File: src/rtl/imem_loader.sv
// Boot image loader: syncs on MAGIC, takes LENGTH, writes LENGTH data words to
// instruction memory from address 0, then checks the additive checksum.
module imem_loader #(
    parameter int unsigned       WORD_WIDTH = 32,
    parameter int unsigned       ADDR_WIDTH = 10,
    parameter logic [WORD_WIDTH-1:0] MAGIC  = 32'hB007_10AD
) (
    input  logic                  clk,
    input  logic                  rst_n,
    input  logic [WORD_WIDTH-1:0] word_in,
    input  logic                  word_valid,
    output logic                  word_ready,
    input  logic                  restart,
    output logic                  imem_we,
    output logic [ADDR_WIDTH-1:0] imem_addr,
    output logic [WORD_WIDTH-1:0] imem_wdata,
    output logic                  load_done,
    output logic                  load_error,
    output logic                  cpu_rst_n
);

    typedef enum logic [2:0] {
        IDLE,
        LEN,
        DATA,
        CHECK,
        DONE,
        ERROR
    } state_t;

    // Length is compared one bit wider than a word so DEPTH itself is representable.
    localparam logic [WORD_WIDTH:0] DEPTH = {{WORD_WIDTH{1'b0}}, 1'b1} << ADDR_WIDTH;

    state_t                state_q, state_d;
    logic [ADDR_WIDTH:0]   ptr_q, ptr_d;
    logic [WORD_WIDTH-1:0] csum_q, csum_d;
    logic [WORD_WIDTH-1:0] rem_q, rem_d;
    logic                  we_q, we_d;
    logic [ADDR_WIDTH-1:0] addr_q, addr_d;
    logic [WORD_WIDTH-1:0] wdata_q, wdata_d;
    logic                  done_q, done_d;
    logic                  err_q, err_d;
    logic                  accept;

    always_ff @(posedge clk or negedge rst_n) begin
        if (!rst_n) begin
            state_q <= IDLE;
            ptr_q   <= '0;
            csum_q  <= '0;
            rem_q   <= '0;
            we_q    <= 1'b0;
            addr_q  <= '0;
            wdata_q <= '0;
            done_q  <= 1'b0;
            err_q   <= 1'b0;
        end else begin
            state_q <= state_d;
            ptr_q   <= ptr_d;
            csum_q  <= csum_d;
            rem_q   <= rem_d;
            we_q    <= we_d;
            addr_q  <= addr_d;
            wdata_q <= wdata_d;
            done_q  <= done_d;
            err_q   <= err_d;
        end
    end

    always_comb begin
        word_ready = (state_q == IDLE) || (state_q == LEN) ||
                     (state_q == DATA) || (state_q == CHECK);
    end

    assign accept = word_valid && word_ready;

    always_comb begin
        state_d = state_q;
        ptr_d   = ptr_q;
        csum_d  = csum_q;
        rem_d   = rem_q;
        we_d    = 1'b0;
        addr_d  = addr_q;
        wdata_d = wdata_q;
        done_d  = done_q;
        err_d   = err_q;

        unique case (state_q)
            IDLE: begin
                if (accept && word_in == MAGIC) begin
                    state_d = LEN;
                end
            end
            LEN: begin
                if (accept) begin
                    if (word_in == '0 || {1'b0, word_in} > DEPTH) begin
                        state_d = ERROR;
                        err_d   = 1'b1;
                    end else begin
                        rem_d   = word_in;
                        ptr_d   = '0;
                        csum_d  = '0;
                        state_d = DATA;
                    end
                end
            end
            DATA: begin
                if (accept) begin
                    we_d    = 1'b1;
                    addr_d  = ptr_q[ADDR_WIDTH-1:0];
                    wdata_d = word_in;
                    ptr_d   = ptr_q + (ADDR_WIDTH+1)'(1);
                    csum_d  = csum_q + word_in;
                    rem_d   = rem_q - WORD_WIDTH'(1);
                    if (rem_q == WORD_WIDTH'(1)) begin
                        state_d = CHECK;
                    end
                end
            end
            CHECK: begin
                if (accept) begin
                    if (word_in == csum_q) begin
                        state_d = DONE;
                        done_d  = 1'b1;
                    end else begin
                        state_d = ERROR;
                        err_d   = 1'b1;
                    end
                end
            end
            DONE, ERROR: begin
                if (restart) begin
                    state_d = IDLE;
                    done_d  = 1'b0;
                    err_d   = 1'b0;
                    ptr_d   = '0;
                    csum_d  = '0;
                end
            end
            default: state_d = IDLE;
        endcase
    end

    assign imem_we    = we_q;
    assign imem_addr  = addr_q;
    assign imem_wdata = wdata_q;
    assign load_done  = done_q;
    assign load_error = err_q;
    assign cpu_rst_n  = done_q;

endmodule

File: config.mk
export PLATFORM = asap7
export DESIGN_NAME = imem_loader
export DESIGN_NICKNAME = d
export VERILOG_FILES = /design/src/rtl/imem_loader.sv
export SDC_FILE = /design/constraint.sdc
export NUM_CORES = 1
export LEC_CHECK = 0
export ABC_AREA = 1
export BUFFER_PORTS_ARGS = -buffer_cell BUFx2_ASAP7_75t_R
export CAP_MARGIN = 20
export CORE_MARGIN = 1
export CORE_UTILIZATION = 62
export CORNER = TC
export CTS_CLUSTER_DIAMETER = 5
export CTS_CLUSTER_SIZE = 28
export DETAILED_ROUTE_END_ITERATION = 8
export HOLD_SLACK_MARGIN = 10.0
export PLACE_DENSITY = 0.91
export REMOVE_ABC_BUFFERS = 1
export SYNTH_ARGS = -nofsm -noshare
export SYNTH_HDL_FRONTEND = slang
export SYNTH_SLANG_ARGS = --single-unit
File: constraint.sdc
# times in ps, capacitances in fF
create_clock -name clk -period 490 [get_ports clk]
set_clock_uncertainty 15 [all_clocks]
set_input_delay 0 -clock clk [delete_from_list [all_inputs] [get_ports clk]]
set_output_delay 0 -clock clk [all_outputs]
set_load 5 [all_outputs]
---- Word-level counts from Yosys, hierarchy flattened ----
Cells that the tools add are included.
cells by class
  reduce and logical (&&, ||, !) cells .... 19
  multiplexer cells ....................... 34
  magnitude comparators ................... 1
  add/sub/neg operators ................... 3
  eq/ne operators ......................... 18
operators by type and width
  cell                     count
  $mux W32                 7
  $pmux W32 S3             1
  $pmux W32 S2             1
  $mux W11                 4
  $pmux W11 S3             1
  $add A32 B32 Y32         1
  $eq A32 B1 Y1 const B    1
  $eq A32 B32 Y1           1
  $eq A32 B32 Y1 const B   1
  $gt A32 B11 Y1 const B   1
  $logic_not A32 Y1        1
  $sub A32 B1 Y32 const B  1
  $mux W3                  7
  $pmux W3 S5              1
  $ne A2 B2 Y1 const B     6
  $reduce_and A6 Y1        2
  $add A11 B1 Y11 const B  1
  $mux W1                  10
  $ne A2 B1 Y1 const B     4
  $reduce_and A4 Y1        2
  $eq A3 B2 Y1 const B     2
  $eq A3 B3 Y1 const B     2
  $reduce_bool A3 Y1       2
  $reduce_and A5 Y1        1
  9 further kinds          14
word-level totals
  input bits .............................. 36
  flip-flop bits (word level) ............. 123

---- Logic depth before layout (Yosys ltp) ----
Gate-level depths: netlist (run 1).
  word-level depth ........................ 8
  gate-level depth with buffers ........... 12
  gate-level depth less buffers ........... 12

---- Worst setup path after synthesis (run 1) ----
Ideal clock, no wire load.
  kind .................................... flip-flop to flip-flop
  start ................................... reg state_q[2]
  end ..................................... reg ptr_q[9]
  setup time .............................. 23.5 ps
  arrival time ............................ 335.2 ps
  path buffers ............................ 4
  cell stages (with the launch flop) ...... 12
  setup slack ............................. 116.3 ps
  clock period less this slack ............ 373.7 ps
  cell sequence ........................... DFFASRHQNx1 BUFx4f AND3x1 BUFx3 INVx3 AO21x2 INVx3 NOR2x2 AO21x1 BUFx6f BUFx6f OAI21x1
on the way
  longest elaborated chain between the ends .. 7
  elaborated cells between the ends (all ways) .. 18
  classes of those cells .................. eq/ne (9); mux (1); reduce/logical (8)
RTL lines
  item                                              line    text
  start: declaration                                34      state_t state_q, state_d;
  start signal: assignment                          57      state_q <= state_d;
  $eq A3 B1 Y1 or $logic_not A3 Y1 (tied branches)  70, 87
  $logic_or A1 B1 Y1 (2 in series)                  70      word_ready = (state_q == IDLE) || (state_q == LEN) ||
  $logic_or A1 B1 Y1                                71      (state_q == DATA) || (state_q == CHECK);
  $logic_and A1 B1 Y1                               74      assign accept = word_valid && word_ready;
  $ne A2 B2 Y1 (no source line)                     --
  $reduce_and A5 Y1 (no source line)                --
  end signal: assignment                            58      ptr_q <= ptr_d;
  end: declaration                                  35      logic [ADDR_WIDTH:0] ptr_q, ptr_d;
Parallel ways exist; a longest one is shown, timed or not.
A chain may end at the register's enable or synchronous reset.

---- Final worst setup path (run 1) ----
  start ................................... reg rem_q[0]
  end ..................................... reg rem_q[23]
on the way
  longest elaborated chain between the ends .. 3
RTL lines
  item                      line  text
  start: declaration        37    logic [WORD_WIDTH-1:0] rem_q, rem_d;
  start signal: assignment  60    rem_q <= rem_d;
  $sub A32 B1 Y32           113   rem_d = rem_q - WORD_WIDTH'(1);
  $mux W32                  107   if (accept) begin
  $pmux W32 S2              87    unique case (state_q)
Every way passes these cells. The select of a mux whose other input is x is not followed.

==> results of run 1 <==
==> worst min-delay path, cell delays in order <==
cell and delay (ps):
BUFx2 13, BUFx2 19, BUFx2 27, XOR2x2 31, INVx1 13, OAI21x1 14, OAI21x1 10
==> stage by stage <==
| stage | power [mW] | instance area, µm² |
|---|---|---|
| 6_report | 2.338 | 179.9 |
| 5_1_grt | 2.403 | 179.9 |
| 4_1_cts | 2.302 | 179.9 |
| 3_5_place_dp | 1.857 | 159.7 |
| 3_3_place_gp | 1.836 | 159.7 |
| 2_1_floorplan | 1.658 | 149.1 |
==> state kept, by name, indices dropped and copies added (netlist names) <==
register	count
ptr_q	10
cpu_rst_n	1
imem_addr	10
imem_we	1
imem_wdata	32
csum_q	32
load_error	1
rem_q	32
state_q	3
==> synthesized netlist by cell type, drive strengths merged <==
master / n
DFFASRHQN: 122
AOI211: 2
TIEHI: 1
OAI21: 148
AOI21: 71
AO21: 91
MAJ: 2
OR2: 4
OAI22: 3
AND5: 2
AND2: 48
XNOR2: 7
AOI22: 6
FA: 1
NOR3: 4
OR4: 7
BUF: 46
AND3: 60
INV: 188
NAND2: 180
NOR2: 116
AND4: 15
NAND3: 13
OA21: 19
XOR2: 57
==> layout make-up <==
| class | count | area (µm²) | area share |
|---|---|---|---|
| clock buffers | 23 | 4.593 | 0.02553 |
| clock inverters | 9 | 1.079 | 0.005998 |
| inverters | 188 | 8.325 | 0.04628 |
| flip-flops and latches | 122 | 46.25 | 0.2571 |
| well taps | 112 | 3.266 | 0.01816 |
| multi-input cells | 856 | 89.17 | 0.4957 |
| tie cells | 122 | 5.336 | 0.02966 |
| repair buffers | 296 | 21.87 | 0.1216 |
==> logic make-up (layout without fill, tap and decap cells) <==
| logic type | Yosys count | after routing | synth area share |
|---|---|---|---|
| xor+xnor | 64 | 64 | 0.06960 |
| buf+inv | 234 | 516 | 0.08146 |
| simple gates | 449 | 449 | 0.2802 |
| flops | 122 | 122 | 0.3136 |
| fa+ha+maj | 3 | 3 | 0.003164 |
| compound gates | 340 | 340 | 0.2517 |
| other cells | 1 | 122 | 0.0002966 |
==> worst paths after layout <==
kind,endpoint,cells after the start,slack [ps]
min in group asynchronous,imem_wdata[30],7,13
max,rem_q[23],12,60
min,csum_q[30],7,12
min reg2reg,load_error,1,47
max in group asynchronous,csum_q[31],8,304
max reg2reg,rem_q[23],12,60
==> per-layer routing <==
metal  vias to the layer above  share of wire
M5                           9          0.030
M4                         145           0.17
M3                        1167           0.52
M2                        6565           0.28
M7                           -              0
M1                        4551              -
M6                           0         0.0026
==> where the power goes <==
part	internal [mW]	switching, mW
combinational	0.563	0.898
sequential	0.433	0.0977
clock	0.204	0.142
==> repair_timing <==
item                                    4_1_cts  5_1_grt
endpoints found under the setup margin        0        0
hold endpoints to repair                    225        0
hold buffers                                199        0
==> reports/metrics.yaml, run 1 <==
die:
  dieArea_um2: 303.5
  die_h_um: 17.42
  rows: 56
  core_um2: 232.7
  start_util: 0.6338
  boundaryPins: 83
  die_w_um: 17.42
global_routing:
  grt_pass1_wl_um: 5965
  overflow: 0
  grt_use_m3: 0.3348
  grt_usage: 0.1542
  grt_max_degree: 85
  m2_usage: 0.3337
  grt_pass1_vias: 11820
  m4_usage: 0.04446
  grt_busiest_layer: "M3"
setup_path:
  critPathKind: "reg -> reg"
  r2r_start: "rem_q[0]"
  cp-end-kind: "flop"
  required_ps: 541
  path_delay_family: "simple AND/OR/NAND/NOR gates"
  crit_fanout: 6
  critPathBufInv: 3
  worstPathArrival_ps: 481
  slowest_delay_ps: 74
  cpMaxStageDelayCell: "DFFASRHQNx1"
  cp_cell_sequence: "NAND2x1, NOR2x1, NAND2x1, NOR2x1, NAND2x1, NOR2x1, INVx1, OA21x2, OAI22x1, BUFx2, OAI21x1, BUFx2"
  critPathLaunch: "rem_q[0]"
  cp-start-kind: "flop"
place:
  dp_slack_ps: 88.88
  io_buffers: 82
  gp_congestion: 0.6279
  hpwl_um: 2341
  dp_cells: 1497
cts:
  postCtsResizedCells: 0
  htreeDepth: 4
  cts_buffers: 17
  clk_pin_slew_ps: 16
  cts_setup_buffers: 0
  root_buffer: "BUFx4"
  cts_tree: "done"
  clkLatencyLatePin_ps: 87
  cts_buffer_depth: 2
  clock_sinks: 122
logic_synthesis:
  synth_area_um2: 147.5
  synth_cells: 1213
  ys_ff_latch: 122
  avgSynthCellArea_um2: 0.1216
  yosysSeqAreaShare: 0.3136
  ys_types: 35
  ys_warn_count: 1
  synth.largest_area_cell: "DFFASRHQNx1"
  yosysTopAreaCellShare: 0.3136
  synth_area_leaders: "DFFASRHQNx1 (31%), OAI21x1 (12%), NAND2x1 (10%), NOR2x1 (6.8%), XOR2x2 (6.2%)"
power_and_ir_drop:
  p_per_area_nw_per_um2: 12990
  max-vdd-ir-drop_v: 0.006093
  p_leak_nw: 129.8
route:
  drc: 0
  wl_um: 3810
  drt_iter0_drc: 296
  wl_m2_um: 1050
  dr_wl_m4_um: 636
  first_pass_iters: 4
  via_per_inst: 7.197
  ant_nets: 0
  wl_m3_um: 1997
  wl_per_cell_um: 2.205
  vias: 12440
run:
  cap_violations: 0
cells_and_area:
  layout_common_cells: "BUFx2 (280), INVx1 (183), NAND2x1 (177)"
  antennaDiodeCount: 0
  nFillCells: 951
  area_growth_pct: 21.98
  nNetsFinal: 1640
  mostFrequentLayoutCell: "BUFx2"
  finalNonFillerCells: 1728
  layout-drive-gt1-share: 0.2958
  utilization: 0.7731
worst_hold_path:
  min_from: "word_in[30]"
  hold_path_class: "in -> reg"
sta:
  hold_violations: 0
  hold-worst-slack_ps: 12.30
  rsz0062_at_grt: "false"
  fmax_mhz: 2325
  timing.final.crit_period_ps: 430.1
  max-slew-margin-rel: 0.3605
  setup_viol: 0
  slew_violations: 0
  period_share: 0.8777
  worst_pin_slew_ps: 204.6
  fin_tns_setup_ps: 0
  fin_ws_ps: 59.95
status:
  status: "finished, final reports clean"
Power figures use the tool's default switching activity.
==> run 2, diff against run 1 <==
--- a/config.mk
+++ b/config.mk
@@ -16,7 +16,7 @@
 export DETAILED_ROUTE_END_ITERATION = 8
 export HOLD_SLACK_MARGIN = 10.0
 export PLACE_DENSITY = 0.91
-export REMOVE_ABC_BUFFERS = 1
+export RECOVER_POWER = 100
 export SYNTH_ARGS = -nofsm -noshare
 export SYNTH_HDL_FRONTEND = slang
 export SYNTH_SLANG_ARGS = --single-unit
==> run 2 against run 1 <==
Compared with the run above: power fell by 0.84%; global-route usage rose by 1.4 points; sequential power rose by 1%; design area fell by 1.0%; combinational power barely moved; first-iteration DRC count rose by 8.4%; core utilization fell by 0.78 points; clock power fell by 4%; count of clock-buffer cells in the layout fell by 2; setup slack got worse by 36 ps; sequential cell count did not move; register-to-register slack got worse by 36 ps; critical path type unchanged; highest routed layer unchanged.
==> reports/metrics.yaml, run 2 (synthesis gave the netlist of run 1 again) <==
sta:
  timing.final.crit_period_ps: 466.5
  worst_pin_slew_ps: 221.2
  slew_violations: 0
  hold_violations: 0
  setup_viol: 0
  period_share: 0.9520
  max-slew-margin-rel: 0.3088
  rsz0062_at_grt: "false"
  fin_tns_setup_ps: 0
  fmax_mhz: 2144
setup_path:
  critPathBufInv: 2
  path_delay_family: "simple AND/OR/NAND/NOR gates"
  slowest_delay_ps: 97
  worstPathArrival_ps: 517
  required_ps: 540
  cp-end-kind: "flop"
  cp_cell_sequence: "AND3x1, INVx1, AO21x1, INVx3, NOR2x2, AO21x1, NAND2x1, NAND2x1"
  cpMaxStageDelayCell: "DFFASRHQNx1"
  critPathKind: "reg -> reg"
  cp-start-kind: "flop"
  crit_fanout: 18
die:
  core_um2: 232.7
  die_h_um: 17.42
  dieArea_um2: 303.5
  rows: 56
  boundaryPins: 83
  start_util: 0.6338
  die_w_um: 17.42
global_routing:
  grt_use_m3: 0.3551
  grt_busiest_layer: "M3"
  grt_max_degree: 41
  overflow: 0
  grt_usage: 0.1686
  grt_pass1_wl_um: 6393
  grt_pass1_vias: 12060
  m2_usage: 0.3404
  m4_usage: 0.06139
route:
  via_per_inst: 7.624
  wl_per_cell_um: 2.444
  wl_um: 4182
  drc: 0
  first_pass_iters: 4
  drt_iter0_drc: 321
  vias: 13040
  ant_nets: 0
power_and_ir_drop:
  p_per_area_nw_per_um2: 13020
  p_leak_nw: 127.3
  max-vdd-ir-drop_v: 0.005882
place:
  hpwl_um: 2424
  dpl_cell_area_um2: 159.4
  io_buffers: 82
  gp_congestion: 0.6222
cts:
  root_buffer: "BUFx4"
  clk_pin_slew_ps: 16
  cts_buffers: 17
  cts_hold_buf: 185
  clkLatencyLatePin_ps: 86
  htreeDepth: 4
  cts_buffer_depth: 2
  cts_tree: "done"
  clock_sinks: 122
  cts_setup_buffers: 0
worst_hold_path:
  hold_path_class: "in -> reg"
cells_and_area:
  mostFrequentLayoutCell: "BUFx2"
  nNetsFinal: 1623
  layout_common_cells: "BUFx2 (274), INVx1 (184), NAND2x1 (178)"
  layout-drive-gt1-share: 0.2858
  antennaDiodeCount: 0
  finalInstanceArea_um2: 178.1
  area_growth_pct: 20.75
  nFillCells: 947
status:
  status: "finished, final reports clean"
run:
  cap_violations: 0
==> run 2: cell types whose count changed in the layout (fill, tap and decap cells not counted), sizes merged <==
cell and delta:
BUF -19, INV +2
==> run 2: metrics by stage <==
| stage | setup WS, ps | hold slack [ps] | util | instances | power, mW |
|---|---|---|---|---|---|
| floorplan | 116.3 | -36.16 | - | 1334 | 1.692 |
| global placement | 73.81 | 24.39 | 0.6852 | 1494 | 1.833 |
| detailed placement | 63.53 | 25.72 | 0.6852 | 1494 | 1.855 |
| CTS | 64.43 | 10.78 | 0.7667 | 1711 | 2.263 |
| global route | 19.12 | 11.19 | 0.7653 | 1711 | 2.374 |
| finish | 23.54 | 11.55 | 0.7653 | 1711 | 2.318 |
==> run 2: area by class of cell <==
class	instances	area [µm²]	share of cell area
multi-input cells	856	89.08	0.5002
flip-flops and latches	122	46.25	0.2597
repair buffers	279	20.47	0.1150
inverters	188	8.311	0.04667
tie cells	122	5.336	0.02997
clock buffers	21	4.155	0.02333
well taps	112	3.266	0.01834
clock inverters	11	1.210	0.006795
==> run 2: final timing paths <==
path | startpoint | to | slack [ps] | cells after the start
setup / recovery | state_q[2] | ptr_q[3] | 24 | 8
hold / removal | word_in[4] | rem_q[4] | 12 | 7
setup reg to reg | state_q[2] | ptr_q[3] | 24 | 8
hold reg to reg | csum_q[8] | csum_q[8] | 48 | 1
max in group asynchronous | rst_n | rem_q[22] | 279 | 8
min in group asynchronous | rst_n | imem_addr[3] | 21 | 7
==> run 2: worst register-to-register path, stage by stage (launching register included) <==
cell	delay, ps
DFFASRHQNx1	97
AND3x1	54
INVx1	32
AO21x1	35
INVx3	28
NOR2x2	27
AO21x1	97
NAND2x1	37
NAND2x1	25
==> run 2: per-layer routing <==
| layer | wire, µm | share of wire |
|---|---|---|
| M4 | 729 | 0.17 |
| M7 | 0 | 0 |
| M2 | 1066 | 0.25 |
| M3 | 2116 | 0.51 |
| M5 | 263 | 0.063 |
| M6 | 7 | 0.0017 |
==> run 2: power by group <==
group / switching, mW / total (mW) / internal [mW]
clock network: 0.144 / 0.331 / 0.186
logic: 0.906 / 1.45 / 0.544
registers: 0.104 / 0.537 / 0.433
==> run 3, diff against run 2 <==
--- a/config.mk
+++ b/config.mk
@@ -14,6 +14,7 @@
 export CTS_CLUSTER_DIAMETER = 5
 export CTS_CLUSTER_SIZE = 28
 export DETAILED_ROUTE_END_ITERATION = 8
+export GPL_TIMING_DRIVEN = 0
 export HOLD_SLACK_MARGIN = 10.0
 export PLACE_DENSITY = 0.91
 export RECOVER_POWER = 100
==> run 3 against run 2 <==
Compared with the run above: sequential power about the same; die area unchanged; count of clock-buffer cells in the layout increased by 5; core utilization increased by 0.80 points; routed wire length rose by 0.26%; largest power group unchanged; critical endpoint is now ptr_q[7]; critical path type unchanged.
==> reports/metrics.yaml, run 3 (synthesis gave the netlist of run 1 again) <==
die:
  die_h_um: 17.42
  start_util: 0.6338
  core_um2: 232.7
  rows: 56
  boundaryPins: 83
  die_w_um: 17.42
  dieArea_um2: 303.5
run:
  cap_violations: 0
setup_path:
  slowest_delay_ps: 75
  reg2reg_slack_ps: 33
  crit_fanout: 10
  critPathBufInv: 5
  r2r_start: "state_q[1]"
  cp_cell_sequence: "INVx1, AND3x1, BUFx2, INVx1, AO21x2, INVx3, NOR2x2, NOR2x1, BUFx3, NAND2x1, NAND2x1"
  cp-start-kind: "flop"
  cp_num_cells: 11
  required_ps: 540
  path_delay_family: "buffers and inverters"
  reg2regPathDepth: 11
  cpMaxStageDelayCell: "DFFASRHQNx1"
  cp-end-kind: "flop"
  critPathKind: "reg -> reg"
  worstPathArrival_ps: 507
  reg2reg_to: "ptr_q[7]"
route:
  vias: 13070
  via_per_inst: 7.498
  first_pass_iters: 4
  drc: 0
  ant_nets: 0
  drt_iter0_drc: 317
  wl_per_cell_um: 2.406
  wl_um: 4193
sta:
  slew_violations: 0
  worst_pin_slew_ps: 272.2
  setup_viol: 0
  period_share: 0.9330
  rsz0062_at_grt: "false"
  fin_tns_setup_ps: 0
  timing.final.crit_period_ps: 457.2
  max-slew-margin-rel: 0.1495
  fmax_mhz: 2187
  hold_violations: 0
cells_and_area:
  finalNonFillerCells: 1743
  mostFrequentLayoutCell: "BUFx2"
  area_growth_pct: 22.02
  nNetsFinal: 1655
  layout_common_cells: "BUFx2 (312), INVx1 (186), NAND2x1 (177)"
  utilization: 0.7733
  multiInputGateArea_um2: 89.16
  layout-drive-gt1-share: 0.2998
  nFillCells: 942
  finalInstanceArea_um2: 179.9
  antennaDiodeCount: 0
  register_area_um2: 46.25
cts:
  cts_buffer_depth: 2
  cts_tree: "done"
  clock_sinks: 122
  clkLatencyLatePin_ps: 87
  root_buffer: "BUFx4"
  clk_pin_slew_ps: 14
  cts_buffers: 17
  htreeDepth: 4
power_and_ir_drop:
  internal-power_mw: 1.176
  seqPwrFrac: 0.230
  p_per_area_nw_per_um2: 12920
  p_sw_mw: 1.149
  p_total_mw: 2.325
  clockPowerShare: 0.131
  max-vdd-ir-drop_v: 0.005134
  pwr-share-comb: 0.639
  p_leak_nw: 129.8
  sw_frac_of_total: 0.4942
place:
  dp_cells: 1524
  hpwl_um: 2657
  dpl_cell_area_um2: 162.5
  gp_congestion: 0.5961
  io_buffers: 76
status:
  status: "finished, final reports clean"
worst_hold_path:
  min_from: "word_in[8]"
  hold_path_class: "in -> reg"
  min_delay_path_depth: 7
  hold_end: "csum_q[8]"
global_routing:
  grt_max_degree: 56
  overflow: 0
  grt_usage: 0.1691
  grt_pass1_vias: 12250
  grt_pass1_wl_um: 6402
[run 3: cell count changes in the layout (fill, tap and decap cells not counted), moves of 2 or more]
cell    previous run  this run
BUFx2            274       312
BUFx3              4         1
BUFx10            19        17
INVx4              3         0
INVx1            184       186
INVx5              4         1
BUFx4f             0         2
[run 3: area by class of cell]
class / count / share of cell area
inverters: 188 / 0.04594
clock inverters: 6 / 0.002593
tie cells: 122 / 0.02965
clock buffers: 26 / 0.02366
well taps: 112 / 0.01815
multi-input cells: 856 / 0.4955
repair buffers: 265 / 0.1075
flip-flops and latches: 122 / 0.2570
plain buffers: 46 / 0.02001
[run 3: metal layers]
| layer | track usage | vias up | wire, µm |
|---|---|---|---|
| M6 | 0 | 0 | 13 |
| M2 | 0.3337 | 6791 | 1043 |
| M1 | - | 4581 | - |
| M4 | 0.05390 | 250 | 707 |
| M3 | 0.3696 | 1437 | 2169 |
| M7 | 0 | - | 0 |
| M5 | 0.06632 | 10 | 259 |
[run 3: worst max path at each step]
stage | from | slack [ps] | to
2_1_floorplan | state_q[2] | 116 | ptr_q[9]
3_3_place_gp | rem_q[0] | 101 | rem_q[25]
3_5_place_dp | rem_q[0] | 94 | rem_q[30]
4_1_cts | rem_q[0] | 75 | rem_q[23]
5_1_grt | state_q[1] | 28 | ptr_q[7]
6_report | state_q[1] | 33 | ptr_q[7]
[run 3: worst register-to-register path, stage by stage (launching register included)]
cell and delay, ps:
DFFASRHQNx1 75, INVx1 40, AND3x1 33, BUFx2 33, INVx1 44, AO21x2 51, INVx3 23, NOR2x2 22
NOR2x1 28, BUFx3 41, NAND2x1 19, NAND2x1 14
[run 3: timing repair]
action | 4_1_cts | 5_1_grt
endpoints found under the hold margin | 234 | 0
endpoints found under the setup margin | 0 | 0
gates resized for setup | 0 | 0
hold buffers | 187 | 0
setup buffers | 0 | 0
[run 3: power by group through the flow]
stage / clock network (mW) / registers [mW] / logic (mW)
final: 0.305 / 0.534 / 1.49
after global routing: 0.313 / 0.540 / 1.53
after CTS: 0.301 / 0.528 / 1.45
after detailed placement: 0 / 0.533 / 1.36
after global placement: 0 / 0.531 / 1.34
after floorplan: 0 / 0.522 / 1.17
[run 3: stage by stage]
step	hold slack (ps)	setup WS, ps
final	11.88	32.84
after global routing	10.74	28.01
after global placement	27.86	100.9
after floorplan	-36.16	116.3
after detailed placement	-2.006	93.82
after CTS	10.80	74.95
